The PDK used here is ASAP7 with modified .lib files: the timing, capacitance and power values were changed, while the .lef, .gds and wire RC files are unchanged. All results below are for the modified .lib, and differ from what the original PDK gives.

**config.mk**
```make
export PLATFORM = asap7
export DESIGN_NAME = reg_file_sb
export DESIGN_NICKNAME = d
export VERILOG_FILES = /design/src/rtl/reg_file_sb.sv
export SDC_FILE = /design/constraint.sdc
export NUM_CORES = 1
export LEC_CHECK = 0
export ABC_AREA = 1
export ABC_CLOCK_PERIOD_IN_PS = 360
export BUFFER_PORTS_ARGS = -buffer_cell BUFx2_ASAP7_75t_R
export CAP_MARGIN = 30
export CORE_MARGIN = 3
export CORE_UTILIZATION = 32
export CORNER = TC
export DETAILED_ROUTE_END_ITERATION = 8
export GPL_TIMING_DRIVEN = 1
export HOLD_SLACK_MARGIN = 12.0
export PLACE_DENSITY = 0.58
export SLEW_MARGIN = 30
export SYNTH_ARGS = -nofsm -noshare
export SYNTH_HDL_FRONTEND = slang
export SYNTH_HIERARCHICAL = 1
export SYNTH_MINIMUM_KEEP_SIZE = 0
export SYNTH_SLANG_ARGS = --single-unit
export TC_NLDM_LIB_FILES = /design/modified/asap7sc7p5t_AO_RVT_TT_nldm_211120.lib /design/modified/asap7sc7p5t_INVBUF_RVT_TT_nldm_220122.lib /design/modified/asap7sc7p5t_OA_RVT_TT_nldm_211120.lib /design/modified/asap7sc7p5t_SIMPLE_RVT_TT_nldm_211120.lib /design/modified/asap7sc7p5t_SEQ_RVT_TT_nldm_220123.lib
```
**constraint.sdc**
```tcl
# times in ps, capacitances in fF
create_clock -name clk -period 360 [get_ports clk]
set_input_delay 72 -clock clk [delete_from_list [all_inputs] [get_ports clk]]
set_output_delay 72 -clock clk [all_outputs]
set_load 1 [all_outputs]
```
**src/rtl/reg_file_sb.sv**
```systemverilog
// ============================================================================
// Module   : reg_file_sb
// Brief    : 4-entry, 2W/2R register file with write bypass and a per-register
//            busy scoreboard for RAW/WAW hazard detection at decode.
// Revision : 1.0 - initial release
// ============================================================================
`default_nettype none

module reg_file_sb_dec2to4 (
   input  logic       en_i,
   input  logic [1:0] addr_i,
   output logic [3:0] y_o
);
   assign y_o = en_i ? (4'b0001 << addr_i) : 4'b0000;
endmodule

module reg_file_sb #(
   parameter int W = 16
) (
   input  logic         clk,
   input  logic         rst_n,
   input  logic [1:0]   rd_addr_a,
   input  logic [1:0]   rd_addr_b,
   input  logic         rd_use_a,
   input  logic         rd_use_b,
   output logic [W-1:0] rd_data_a,
   output logic [W-1:0] rd_data_b,
   output logic         busy_a,
   output logic         busy_b,
   output logic         stall,
   input  logic         iss_en,
   input  logic [1:0]   iss_dst,
   input  logic         wr_en_0,
   input  logic         wr_en_1,
   input  logic [1:0]   wr_addr_0,
   input  logic [1:0]   wr_addr_1,
   input  logic [W-1:0] wr_data_0,
   input  logic [W-1:0] wr_data_1
);

   logic [W-1:0] regs_q [4];
   logic [W-1:0] regs_d [4];
   logic [3:0]   busy_q;
   logic [3:0]   busy_d;
   logic [3:0]   strb0;
   logic [3:0]   strb1;
   logic [3:0]   clr;
   logic [3:0]   iss_set;
   logic         busy_iss;
   logic         iss_ok;

   reg_file_sb_dec2to4 u_dec_wr0 (
      .en_i   (wr_en_0),
      .addr_i (wr_addr_0),
      .y_o    (strb0)
   );

   reg_file_sb_dec2to4 u_dec_wr1 (
      .en_i   (wr_en_1),
      .addr_i (wr_addr_1),
      .y_o    (strb1)
   );

   assign clr = strb0 | strb1;

   // Port 1 has priority in both the bypass and the register update.
   assign rd_data_a = strb1[rd_addr_a] ? wr_data_1 :
                      strb0[rd_addr_a] ? wr_data_0 : regs_q[rd_addr_a];
   assign rd_data_b = strb1[rd_addr_b] ? wr_data_1 :
                      strb0[rd_addr_b] ? wr_data_0 : regs_q[rd_addr_b];

   assign busy_a   = busy_q[rd_addr_a] & ~clr[rd_addr_a];
   assign busy_b   = busy_q[rd_addr_b] & ~clr[rd_addr_b];
   assign busy_iss = busy_q[iss_dst]   & ~clr[iss_dst];

   assign stall   = (rd_use_a & busy_a) | (rd_use_b & busy_b) | (iss_en & busy_iss);
   assign iss_ok  = iss_en & ~stall;
   assign iss_set = iss_ok ? (4'b0001 << iss_dst) : 4'b0000;

   // Set after clear so an accepted issue wins over a same-cycle commit.
   assign busy_d = (busy_q & ~clr) | iss_set;

   always_ff @(posedge clk) begin
      if (!rst_n) begin
         busy_q <= 4'b0000;
      end else begin
         busy_q <= busy_d;
      end
   end

   generate
      for (genvar i = 0; i < 4; i++) begin : g_reg
         assign regs_d[i] = strb1[i] ? wr_data_1 :
                            strb0[i] ? wr_data_0 : regs_q[i];

         always_ff @(posedge clk) begin
            if (!rst_n) begin
               regs_q[i] <= '0;
            end else begin
               regs_q[i] <= regs_d[i];
            end
         end
      end
   endgenerate

endmodule

`default_nettype wire

```
**asap7_excerpts/config.mk**
```make
# Some lines of asap7/config.mk
# The design's config.mk overrides what is set with ?=.
export DONT_USE_CELLS          = *x1p*_ASAP7* *xp*_ASAP7*
export DONT_USE_CELLS          += SDF* ICG*
export MIN_ROUTING_LAYER       ?= M2
export MIN_CLK_ROUTING_LAYER   ?= M4
export MAX_ROUTING_LAYER       ?= M7
```
**asap7_excerpts/tech.lef**
```lef
# Some lines of asap7/lef/asap7_tech_1x_201209.lef
LAYER M2
  TYPE ROUTING ;
  DIRECTION HORIZONTAL ;
  WIDTH 0.018 ;
  PITCH 0.045 0.036 ;
END M2
LAYER M3
  TYPE ROUTING ;
  DIRECTION VERTICAL ;
  PITCH 0.036 ;
  WIDTH 0.018 ;
END M3
LAYER M4
  TYPE ROUTING ;
  DIRECTION HORIZONTAL ;
  PITCH 0.048 ;
  WIDTH 0.024 ;
END M4
LAYER M5
  TYPE ROUTING ;
  DIRECTION VERTICAL ;
  PITCH 0.048 ;
  WIDTH 0.024 ;
END M5
LAYER M6
  TYPE ROUTING ;
  DIRECTION HORIZONTAL ;
  PITCH 0.064 ;
  WIDTH 0.032 ;
END M6
LAYER M7
  TYPE ROUTING ;
  DIRECTION VERTICAL ;
  PITCH 0.064 ;
  WIDTH 0.032 ;
  TYPE ROUTING ;
  DIRECTION VERTICAL ;
END M7
# Some lines of asap7/lef/asap7sc7p5t_28_R_1x_220121a.lef
SITE asap7sc7p5t
  CLASS CORE ;
  SIZE 0.054 BY 0.270 ;
END asap7sc7p5t
```
**asap7_excerpts/setRC.tcl**
```tcl
# Some lines of asap7/setRC.tcl
# kohm/um and fF/um, for estimates until the routed wires are extracted.
set_layer_rc -layer M2 -resistance 4.62311E-02 -capacitance 1.84542E-01
set_layer_rc -layer M3 -resistance 3.63251E-02 -capacitance 1.53955E-01
set_layer_rc -layer M4 -resistance 2.03083E-02 -capacitance 1.89434E-01
set_layer_rc -layer M5 -resistance 1.93005E-02 -capacitance 1.71593E-01
set_layer_rc -layer M6 -resistance 1.18619E-02 -capacitance 1.76146E-01
set_layer_rc -layer M7 -resistance 1.25311E-02 -capacitance 1.47030E-01
set_wire_rc -signal -resistance 3.23151E-02 -capacitance 1.73323E-01
set_wire_rc -clock -resistance 5.13971E-02 -capacitance 1.44549E-01
```
**asap7_excerpts/modified/cells.lib**
```liberty
/* modified .lib (not the original values) */
/* Excerpt of the modified library that the flow read. Cells: for some kinds of gate, the type with
   the most total area after synthesis. It also covers part of the worst setup path after synthesis.
   Delay tables are given for some arcs of that path, cut to the rows and columns near its slews and
   loads. Of an arc's conditions, only those that set its delay on the path are kept. The other
   tables are samples, cut to their first index points. Units and nominal conditions, the same in
   each file, are given once. Everything else is left out. */
/* /design/modified/asap7sc7p5t_AO_RVT_TT_nldm_211120.lib (modified) */
library (asap7sc7p5t_AO_RVT_TT_nldm_211120) {
  delay_model : table_lookup;
  capacitive_load_unit (1,ff);
  leakage_power_unit : "1pW";
  time_unit : "1ps";
  voltage_unit : "1V";
  nom_voltage : 0.7;
  lu_table_template (delay_template_7x7_x1) {
    variable_1 : input_net_transition;
    variable_2 : total_output_net_capacitance;
  }
  cell (AO21x1_ASAP7_75t_R) {
    area : 0.08748;
    pin (Y) {
      direction : output;
      function : "(A1 * A2) + (B)";
      max_capacitance : 46.08;
      timing () {
        related_pin : "B";
        timing_sense : positive_unate;
        timing_type : combinational;
        when : "(!A1 * A2)";
        cell_fall (delay_template_7x7_x1) {
          index_1 ("5, 10");
          index_2 ("0.72, 1.44, 2.88");
          values ( \
            "15.3994, 17.6573, 21.5546", \
            "16.3232, 18.5813, 22.4763" \
          );
        }
      }
    }
    pin (A1) {
      direction : input;
      capacitance : 0.422579;
    }
    pin (A2) {
      direction : input;
      capacitance : 0.433215;
    }
    pin (B) {
      direction : input;
      capacitance : 0.43376;
    }
  }
  cell (AO22x1_ASAP7_75t_R) {
    area : 0.13122;
    leakage_power () {
      value : 52.644;
    }
    pin (Y) {
      direction : output;
      function : "(A1 * A2) + (B1 * B2)";
      max_capacitance : 46.08;
    }
    pin (A1) {
      direction : input;
      capacitance : 0.283697;
    }
    pin (A2) {
      direction : input;
      capacitance : 0.310518;
    }
    pin (B1) {
      direction : input;
      capacitance : 0.301668;
    }
    pin (B2) {
      direction : input;
      capacitance : 0.321816;
    }
  }
  cell (AOI21x1_ASAP7_75t_R) {
    area : 0.11664;
    pin (Y) {
      direction : output;
      function : "(!A1 * !B) + (!A2 * !B)";
      max_capacitance : 23.04;
      timing () {
        related_pin : "B";
        timing_sense : negative_unate;
        timing_type : combinational;
        when : "(A1 * !A2)";
        cell_fall (delay_template_7x7_x1) {
          index_1 ("5, 10");
          index_2 ("0.36, 0.72");
          values ( \
            "4.19029, 4.89554", \
            "5.33139, 6.16499" \
          );
        }
      }
    }
    pin (A1) {
      direction : input;
      capacitance : 0.845515;
    }
    pin (A2) {
      direction : input;
      capacitance : 0.7321;
    }
    pin (B) {
      direction : input;
      capacitance : 0.862121;
    }
  }
  cell (AOI22x1_ASAP7_75t_R) {
    area : 0.1458;
    pin (Y) {
      direction : output;
      function : "(!A1 * !B1) + (!A1 * !B2) + (!A2 * !B1) + (!A2 * !B2)";
      max_capacitance : 46.08;
      timing () {
        related_pin : "B2";
        timing_sense : negative_unate;
        timing_type : combinational;
        when : "(!A1 * A2 * B1)";
        cell_rise (delay_template_7x7_x1) {
          index_1 ("10, 20, 40");
          index_2 ("0.72, 1.44");
          values ( \
            "9.91385, 12.0773", \
            "11.749, 13.9699", \
            "14.4614, 17.0906" \
          );
        }
      }
    }
    pin (A1) {
      direction : input;
      capacitance : 0.81415;
    }
    pin (A2) {
      direction : input;
      capacitance : 0.916157;
    }
    pin (B1) {
      direction : input;
      capacitance : 0.742866;
    }
    pin (B2) {
      direction : input;
      capacitance : 0.852226;
    }
  }
}
/* /design/modified/asap7sc7p5t_INVBUF_RVT_TT_nldm_220122.lib (modified) */
library (asap7sc7p5t_INVBUF_RVT_TT_nldm_211120) {
  lu_table_template (delay_template_7x7_x1) {
    variable_1 : input_net_transition;
    variable_2 : total_output_net_capacitance;
  }
  cell (BUFx2_ASAP7_75t_R) {
    area : 0.0729;
    leakage_power () {
      value : 81.8556;
    }
    pin (Y) {
      direction : output;
      function : "A";
      max_capacitance : 92.16;
    }
    pin (A) {
      direction : input;
      capacitance : 0.379338;
    }
  }
  cell (BUFx6f_ASAP7_75t_R) {
    area : 0.1458;
    pin (Y) {
      direction : output;
      function : "A";
      max_capacitance : 184.32;
      timing () {
        related_pin : "A";
        timing_sense : positive_unate;
        timing_type : combinational;
        cell_fall (delay_template_7x7_x1) {
          index_1 ("5, 10");
          index_2 ("2.88, 5.76");
          values ( \
            "20.454, 23.3545", \
            "22.8147, 25.7177" \
          );
        }
      }
    }
    pin (A) {
      direction : input;
      capacitance : 0.854038;
    }
  }
  cell (INVx1_ASAP7_75t_R) {
    area : 0.04374;
    leakage_power () {
      value : 43.9966;
    }
    pin (Y) {
      direction : output;
      function : "!A";
      max_capacitance : 46.08;
    }
    pin (A) {
      direction : input;
      capacitance : 0.51454;
    }
  }
  cell (INVx3_ASAP7_75t_R) {
    area : 0.0729;
    pin (Y) {
      direction : output;
      function : "!A";
      max_capacitance : 92.16;
      timing () {
        related_pin : "A";
        timing_sense : negative_unate;
        timing_type : combinational;
        cell_rise (delay_template_7x7_x1) {
          index_1 ("10, 20, 40");
          index_2 ("2.88, 5.76");
          values ( \
            "10.2522, 14.3956", \
            "13.6223, 18.4582", \
            "18.4491, 25.0608" \
          );
        }
      }
    }
    pin (A) {
      direction : input;
      capacitance : 1.46649;
    }
  }
}
/* /design/modified/asap7sc7p5t_OA_RVT_TT_nldm_211120.lib (modified) */
library (asap7sc7p5t_OA_RVT_TT_nldm_211120) {
  lu_table_template (delay_template_7x7_x1) {
    variable_1 : input_net_transition;
    variable_2 : total_output_net_capacitance;
  }
  power_lut_template (power_template_7x7_x1) {
    variable_1 : input_transition_time;
    variable_2 : total_output_net_capacitance;
  }
  cell (OA21x2_ASAP7_75t_R) {
    area : 0.10206;
    leakage_power () {
      value : 97.8021;
    }
    pin (Y) {
      direction : output;
      function : "(A1 * B) + (A2 * B)";
      max_capacitance : 92.16;
      timing () {
        related_pin : "A1";
        timing_sense : positive_unate;
        timing_type : combinational;
        cell_rise (delay_template_7x7_x1) {
          index_1 ("5, 10, 20");
          index_2 ("1.44, 2.88");
          values ( \
            "23.9798, 28.1725", \
            "25.7088, 29.8987", \
            "29.4722, 33.5984" \
          );
        }
      }
      internal_power () {
        related_pin : "B";
        when : "(!A1 * A2)";
        rise_power (power_template_7x7_x1) {
          index_1 ("5, 10, 20");
          index_2 ("1.44, 2.88, 5.76");
          values ( \
            "0.168199, 0.176327, 0.184574", \
            "0.164614, 0.172497, 0.180954", \
            "0.160561, 0.164211, 0.173396" \
          );
        }
      }
    }
    pin (A1) {
      direction : input;
      capacitance : 0.399372;
    }
    pin (A2) {
      direction : input;
      capacitance : 0.421122;
    }
    pin (B) {
      direction : input;
      capacitance : 0.412311;
    }
  }
}
/* /design/modified/asap7sc7p5t_SIMPLE_RVT_TT_nldm_211120.lib (modified) */
library (asap7sc7p5t_SIMPLE_RVT_TT_nldm_211120) {
  lu_table_template (delay_template_7x7_x1) {
    variable_1 : input_net_transition;
    variable_2 : total_output_net_capacitance;
  }
  power_lut_template (power_template_7x7_x1) {
    variable_1 : input_transition_time;
    variable_2 : total_output_net_capacitance;
  }
  cell (AND2x2_ASAP7_75t_R) {
    area : 0.08748;
    leakage_power () {
      value : 95.863;
    }
    pin (Y) {
      direction : output;
      function : "(A * B)";
      max_capacitance : 92.16;
      timing () {
        related_pin : "A";
        timing_sense : positive_unate;
        timing_type : combinational;
        cell_rise (delay_template_7x7_x1) {
          index_1 ("5, 10");
          index_2 ("1.44, 2.88, 5.76");
          values ( \
            "17.8557, 21.1482, 26.8688", \
            "18.9687, 22.2513, 27.9939" \
          );
        }
      }
    }
    pin (A) {
      direction : input;
      capacitance : 0.473659;
    }
    pin (B) {
      direction : input;
      capacitance : 0.515796;
    }
  }
  cell (NAND2x1_ASAP7_75t_R) {
    area : 0.08748;
    leakage_power () {
      value : 56.566;
    }
    pin (Y) {
      direction : output;
      function : "(!A) + (!B)";
      max_capacitance : 46.08;
      internal_power () {
        related_pin : "B";
        rise_power (power_template_7x7_x1) {
          index_1 ("5, 10");
          index_2 ("0.72, 1.44, 2.88");
          values ( \
            "0.213285, 0.221769, 0.228641", \
            "0.204894, 0.211541, 0.21923" \
          );
        }
      }
    }
    pin (A) {
      direction : input;
      capacitance : 0.653521;
    }
    pin (B) {
      direction : input;
      capacitance : 0.653618;
    }
  }
  cell (NAND2x2_ASAP7_75t_R) {
    area : 0.1458;
    pin (Y) {
      direction : output;
      function : "(!A) + (!B)";
      max_capacitance : 92.16;
      timing () {
        related_pin : "A";
        timing_sense : negative_unate;
        timing_type : combinational;
        cell_rise (delay_template_7x7_x1) {
          index_1 ("5, 10");
          index_2 ("1.44, 2.88");
          values ( \
            "10.308, 13.3441", \
            "12.0015, 14.9962" \
          );
        }
      }
    }
    pin (A) {
      direction : input;
      capacitance : 1.26855;
    }
    pin (B) {
      direction : input;
      capacitance : 1.34608;
    }
  }
  cell (NOR2x1_ASAP7_75t_R) {
    area : 0.08748;
    leakage_power () {
      value : 39.3901;
    }
    pin (Y) {
      direction : output;
      function : "(!A * !B)";
      max_capacitance : 46.08;
      timing () {
        related_pin : "B";
        timing_sense : negative_unate;
        timing_type : combinational;
        cell_fall (delay_template_7x7_x1) {
          index_1 ("10, 20");
          index_2 ("0.72, 1.44, 2.88");
          values ( \
            "8.42663, 10.7338, 15.2937", \
            "10.8644, 13.7957, 18.4763" \
          );
        }
      }
    }
    pin (A) {
      direction : input;
      capacitance : 0.821115;
    }
    pin (B) {
      direction : input;
      capacitance : 0.834088;
    }
  }
}
/* /design/modified/asap7sc7p5t_SEQ_RVT_TT_nldm_220123.lib (modified) */
library (asap7sc7p5t_SEQ_RVT_TT_nldm_220123) {
  lu_table_template (delay_template_7x7) {
    variable_1 : input_net_transition;
    variable_2 : total_output_net_capacitance;
  }
  power_lut_template (passive_power_template_7x1) {
    variable_1 : input_transition_time;
  }
  cell (DFFHQNx1_ASAP7_75t_R) {
    area : 0.2916;
    leakage_power () {
      value : 225.142;
    }
    pin (QN) {
      direction : output;
      function : "IQN";
      max_capacitance : 46.08;
      timing () {
        related_pin : "CLK";
        timing_sense : non_unate;
        timing_type : rising_edge;
        cell_rise (delay_template_7x7) {
          index_1 ("5, 10, 20");
          index_2 ("0.72, 1.44, 2.88");
          values ( \
            "34.2265, 37.7837, 43.5773", \
            "35.4862, 39.0475, 44.8423", \
            "37.8648, 41.4271, 47.2212" \
          );
        }
      }
    }
    pin (CLK) {
      direction : input;
      capacitance : 0.308578;
      internal_power () {
        when : "(!D * !QN)";
        fall_power (passive_power_template_7x1) {
          index_1 ("5, 10, 20");
          values ( \
            "0.631221, 0.627446, 0.620957" \
          );
        }
      }
    }
    pin (D) {
      direction : input;
      capacitance : 0.363234;
    }
    ff (IQN,IQNN) {
      clocked_on : "CLK";
      next_state : "!D";
    }
  }
}
```
The following results are with the modified .lib, not the original.
### Word-level counts from Yosys, hierarchy flattened

Memories as Yosys holds them, arrays and structs flattened.
Cells that the tools add are included.

* flip-flop bits (word level): 4
* memory bits (writable): 64
* input port bits: 49
* output and inout bits: 35
* memories: 1

Memories
* regs_q: words 4, width 16, rd ports 2, clocked after memory_dff 0, wr ports 4, RTL line 41 `logic [W-1:0] regs_q [4];`

* $lt $le $gt $ge: 3
* equal/unequal tests: 4
* shift-type cells: 3
* muxes and demuxes: 41
* bitwise gates (word level): 21
* reduce and logical (&&, ||, !) cells: 4

Operator list (number)
* 2-to-1 mux 16 bit: 16
* binary-select mux 1 bit (select 2 bit): 10
* 2-to-1 mux 1 bit: 12
* 2-to-1 mux 4 bit: 3
* left shift 1 x 2 -> 4 bit (first input constant): 3
* less-than comparator 2 x 3 -> 1 bit (second input constant): 3
* inequality test 2 bit (second input constant): 4
* OR 4 bit: 2
* AND reduction 2 bit: 4
* AND 1 bit: 7
* OR 1 bit: 6
* AND 4 bit: 1
* inverter 1 bit: 4
* inverter 4 bit: 1

### Longest topological paths before layout

* depth after elaboration: 14
* depth in mapped cells: 11
* depth with buffers taken out: 10

### By module

Netlist, hierarchy kept.

Modules (own cells, without submodules)
* reg_file_sb: times used 1, cells an instance 783, area each 88.238 µm², seq. area each 19.829 µm²
* reg_file_sb_dec2to4: times used 2, cells an instance 7, area each 0.773 µm², seq. area each 0.000 µm²

### Worst setup path before layout

OpenSTA, ideal clock, no wires.

* path type: input -> output
* start: input port wr_en_1
* end: output port rd_data_a[10]
* arrival time: 244.1 ps
* path slack: 43.9 ps
* stages: 10
* path buffers: 3
* path through: NAND2x2 NOR2x1 BUFx6f INVx3 AO21x1 AOI21x1 AO21x1 BUFx3 BUFx3 AOI22x1

* word-level cells in the longest chain between the ends: 4

RTL lines
* start: declaration: RTL line 34 `input logic wr_en_1,`
* 2-to-1 mux 4 bit: RTL line 14 `assign y_o = en_i ? (4'b0001 << addr_i) : 4'b0000;`
* net strb1[2]: RTL line 46 `logic [3:0] strb1;`
* binary-select mux 1 bit (select 2 bit): RTL line 67 `assign rd_data_a = strb1[rd_addr_a] ? wr_data_1 :`
* 2-to-1 mux 1 bit (not written as such): RTL line 67
* 2-to-1 mux 16 bit: RTL line 67
* end: declaration: RTL line 26 `output logic [W-1:0] rd_data_a,`

The timed path passes the listed nets, and every way through them passes these cells. The select of a mux whose other input is x is not followed.

### Worst setup path after layout

* start: input port wr_addr_0[0]
* end: output port rd_data_a[13]

* word-level cells in the longest chain between the ends: 6

RTL lines
* start: declaration: RTL line 35 `input logic [1:0] wr_addr_0,`
* left shift 1 x 2 -> 4 bit: RTL line 14
* 2-to-1 mux 4 bit: RTL line 14
* net strb0[1]: RTL line 45 `logic [3:0] strb0;`
* binary-select mux 1 bit (select 2 bit): RTL line 68 `strb0[rd_addr_a] ? wr_data_0 : regs_q[rd_addr_a];`
* 2-to-1 mux 1 bit (not written as such): RTL line 68
* 2-to-1 mux 16 bit: RTL line 68
* 2-to-1 mux 16 bit: RTL line 67

The timed path passes the listed nets, and every way through them passes these cells. The select of a mux whose other input is x is not followed.

### Cells and area after synthesis, for the excerpt's cell types

Instances and area
* DFFHQNx1: number 68, area 19.829 µm²
* NAND2x1: number 99, area 8.661 µm²
* OA21x2: number 84, area 8.573 µm²
* AO22x1: number 64, area 8.398 µm²
* BUFx2: number 97, area 7.071 µm²
* AOI21x1: number 51, area 5.949 µm²
* AOI22x1: number 36, area 5.249 µm²
* AND2x2: number 54, area 4.724 µm²
* AO21x1: number 51, area 4.461 µm²
* INVx1: number 94, area 4.112 µm²
* BUFx6f: number 11, area 1.604 µm²
* NOR2x1: number 15, area 1.312 µm²
* INVx3: number 6, area 0.437 µm²
* NAND2x2: number 2, area 0.292 µm²
* other types (11): number 65, area 9.112 µm²
* total: number 797, area 89.784 µm²

### Worst setup path after synthesis, arc by arc

OpenSTA, ideal clock, no wires.

* path type: input -> output
* input arrival: 72.0 ps

Arc by arc
* NAND2x2: pins A->Y, transitions fall->rise, slew at the input 0.0 ps, load 1.67 fF, arc delay 9.1 ps
* NOR2x1: pins B->Y, transitions rise->fall, slew at the input 13.5 ps, load 0.85 fF, arc delay 9.8 ps
* BUFx6f: pins A->Y, transitions fall->fall, slew at the input 9.8 ps, load 5.71 fF, arc delay 25.6 ps
* INVx3: pins A->Y, transitions fall->rise, slew at the input 14.4 ps, load 3.82 fF, arc delay 13.2 ps
* AO21x1: pins A1->Y, transitions rise->rise, slew at the input 16.1 ps, load 0.86 fF, arc delay 14.7 ps
* AOI21x1: pins B->Y, transitions rise->fall, slew at the input 9.1 ps, load 0.43 fF, arc delay 5.3 ps
* AO21x1: pins B->Y, transitions fall->fall, slew at the input 7.7 ps, load 0.45 fF, arc delay 15.0 ps
* BUFx3: pins A->Y, transitions fall->fall, slew at the input 6.0 ps, load 3.88 fF, arc delay 26.5 ps
* BUFx3: pins A->Y, transitions fall->fall, slew at the input 17.3 ps, load 8.52 fF, arc delay 38.9 ps
* AOI22x1: pins B2->Y, transitions fall->rise, slew at the input 30.4 ps, load 1.00 fF, arc delay 14.1 ps

* arrival time: 244.1 ps
* data required time: 288.0 ps
* path slack: 43.9 ps

The following results are with the modified .lib, not the original.
==> metrics.txt <==
routed len/inst approximately 2.7 µm; Worst Setup EP rd_data_a[13]; peak supply drop around 2.1 mV; status finished clean; post-route clock skew ~2.8 ps; final setup fails 0; setup slack, reg-to-reg roughly 180 ps; Initial Util 0.3267; DR DRC count 0; Pint approximately 540 µW; CTS Buf Count 9; CTS Root Cell BUFx4; hold_buf cts 0; r2r endpoint busy_q[2]$_SDFF_PN0_; Reg clk slew, reported paths around 25 ps; die area approximately 520 µm²; P_sw approximately 180 µW; CP Launch Type input pin; GRT Total Usage 0.05696; Final Cycle Share 0.9792; First DRT Iteration DRCs approximately 140; Clk network pwr share 0.258; largest area contributor in the netlist DFFHQNx1; Adder-Cell Fraction of Synth Area 0; LEAKAGE between 0.05 and 0.06 µW; Synth Instances about 800; first-pass GRT wire length ~3600 µm; remaining antenna violation count 0; GP Congestion 0.5503; Worst EP required around 290 ps; sequential area share after synthesis 0.2209; synth top area cells DFFHQNx1, NAND2x1, OA21x2; CTS Buffer Depth 2; Total Routed Length ~2600 µm; io pins 84; Setup TNS Final 0 ps; remaining global-route overflow 0; Via density ~7.4; # rows 61; post-synthesis xor/xnor area fraction 0; fmax about 2800 MHz; die width around 23 µm; critical path arrival 281 ps; Placed Area ~95 µm²; Hold/Removal Path Class in2reg; vias in the first global route roughly 6k; RR Startpoint busy_q[3]$_SDFF_PN0_; Die Y-Extent 22.75 µm; placeable core area between 200 and 300 µm²; # diodes 0; sw frac 0.2485; vias post-DR approximately 7k; layout cell share with drive strength beyond 1 0.3801; simple-gate share of the synthesized area 0.1832; I/O Buffers 83; Setup crit start wr_addr_0[0]; Synth Register Bits between 60 and 70; Max-cap violations 0; Total Nets Final just under 900; R2R depth 9; H-Tree Depth 3; CTS tree built; Setup CP Type in2out; fin crit period approximately 350 ps; hpwl dp 1858 µm; syn avg cell area around 0.11 µm²; synth unique cells 25; Final Hold Viols 0; main combinational cell family by area after synthesis compound AO/OA/AOI/OAI gates; Synth top area share 0.2209; synth warn 34; synthesized cell area about 90 µm²; CP Max Fanout 7; sequential share of power 0.378; Area Growth Syn to Fin 10.59%; Power Dens Cells 7208 nW/µm²; CP Capture Type output port; largest net degree at the start of global routing 45; combinational share of power 0.364; max-slew violation count 0; total power between 700 and 800 µW; utilization after layout 0.3613; clock sink count 68; Net Count, Synth about 850; complex-gate fraction of the synthesized area 0.4185; DRT Pass-1 Iters 4; actual slew at the worst max-slew pin ~120 ps; worst-skew pair later-pin latency just under 80 ps; fin area between 90 and 100 µm²; worst slew margin relative to its limit 0.6397
synthesized netlist by cell type:
cell and n:
INVx2 3, AND2x2 54, AOI22x1 36, AND3x1 2
BUFx6f 11, AOI211x1 1, INVx1 94, NAND2x2 2
NOR3x1 4, AOI21x1 51, AO21x1 51, NAND3x1 4
BUFx4f 2, BUFx2 97, NOR2x1 15, DFFHQNx1 68
INVx3 6, AO22x1 64, INVx5 2, AO221x1 32
NAND2x1 99, OA21x2 84, BUFx3 9, AO21x2 1
BUFx12f 5
cells in the final DEF, fill, tap and decap left out, types with 32 or more instances in the layout:
cell type  count
OA21x2        84
BUFx6f        49
DFFHQNx1      68
AND2x2        54
AO22x1        64
AOI22x1       36
BUFx2         64
AO221x1       32
AO21x1        50
NAND2x1       99
INVx1         93
AOI21x1       51
worst max-delay path, cell delays in order:
cell and delay [ps]:
BUFx4f 23, INVx4 13, NOR3x2 13, NAND2x1 12
AND3x1 24, AOI21x1 21, BUFx6f 39, AO221x1 25
AOI22x1 12, BUFx6f 23
sequential cells by signal, indices dropped and copies added (netlist names):
name and count:
busy_q 4, regs_q 64
per-stage QoR:
| step | worst slack [ps] | hold slack, ps | std cells |
|---|---|---|---|
| after CTS | 0.4057 | 29.64 | 936 |
| final | 7.479 | 34.03 | 948 |
| after global routing | -0.09084 | 27.66 | 948 |
| after floorplan | 43.92 | 60.03 | 797 |
| after detailed placement | 0.4084 | 50.70 | 920 |
| after global placement | 1.560 | 50.56 | 920 |
worst min-delay path by stage:
stage                                            end  slack [ps]                  startpoint  cells past startpoint
final                           busy_q[3]$_SDFF_PN0_          34                      iss_en                      3
after global routing            busy_q[3]$_SDFF_PN0_          28                      iss_en                      3
after CTS                       busy_q[3]$_SDFF_PN0_          30                      iss_en                      3
after detailed placement  regs_q[0][6]$_SDFFCE_PN0P_          51  regs_q[0][6]$_SDFFCE_PN0P_                      2
after global placement    regs_q[1][0]$_SDFFCE_PN0P_          51  regs_q[1][0]$_SDFFCE_PN0P_                      2
after floorplan                 busy_q[3]$_SDFF_PN0_          60        busy_q[3]$_SDFF_PN0_                      3
per-layer routing:
layer	GRT usage	vias up	wire length, µm
M7	0	-	0
M5	0.02330	0	142
M2	0.1320	3871	1025
M3	0.1048	401	1141
M4	0.01794	84	259
M6	0	0	0
M1	-	2704	-
what timing repair did:
action / in CTS / in global routing
resized for setup: 0 / 45
setup buffers: 0 / 7
hold endpoints to repair: 0 / 0
setup endpoints to repair: 0 / 30
cell families (layout without fill, tap and decap cells):
kind of cell,after synthesis,count (layout)
compound gates,320,320
buf+inv,229,258
flops,68,68
simple gates,180,180
final cells by class:
class                      count  area (µm²)
multi-input combinational    500       54.73
clock buffer                  13       1.618
timing repair buffer         137       14.35
fill                        1365       175.5
sequential                    68       19.83
clock inverter                 3      0.2041
inverter                     105       5.001
tap                          122       3.558
power by group through the flow:
| stage | Combinational, µW | Clock (µW) | Sequential [µW] |
|---|---|---|---|
| 4_1_cts | 245 | 186 | 270 |
| 5_1_grt | 272 | 194 | 271 |
| 6_report | 261 | 184 | 270 |
| 3_5_place_dp | 244 | 0 | 281 |
| 2_1_floorplan | 192 | 0 | 280 |
| 3_3_place_gp | 244 | 0 | 281 |
No activity file was read; power rests on OpenSTA's default activity.
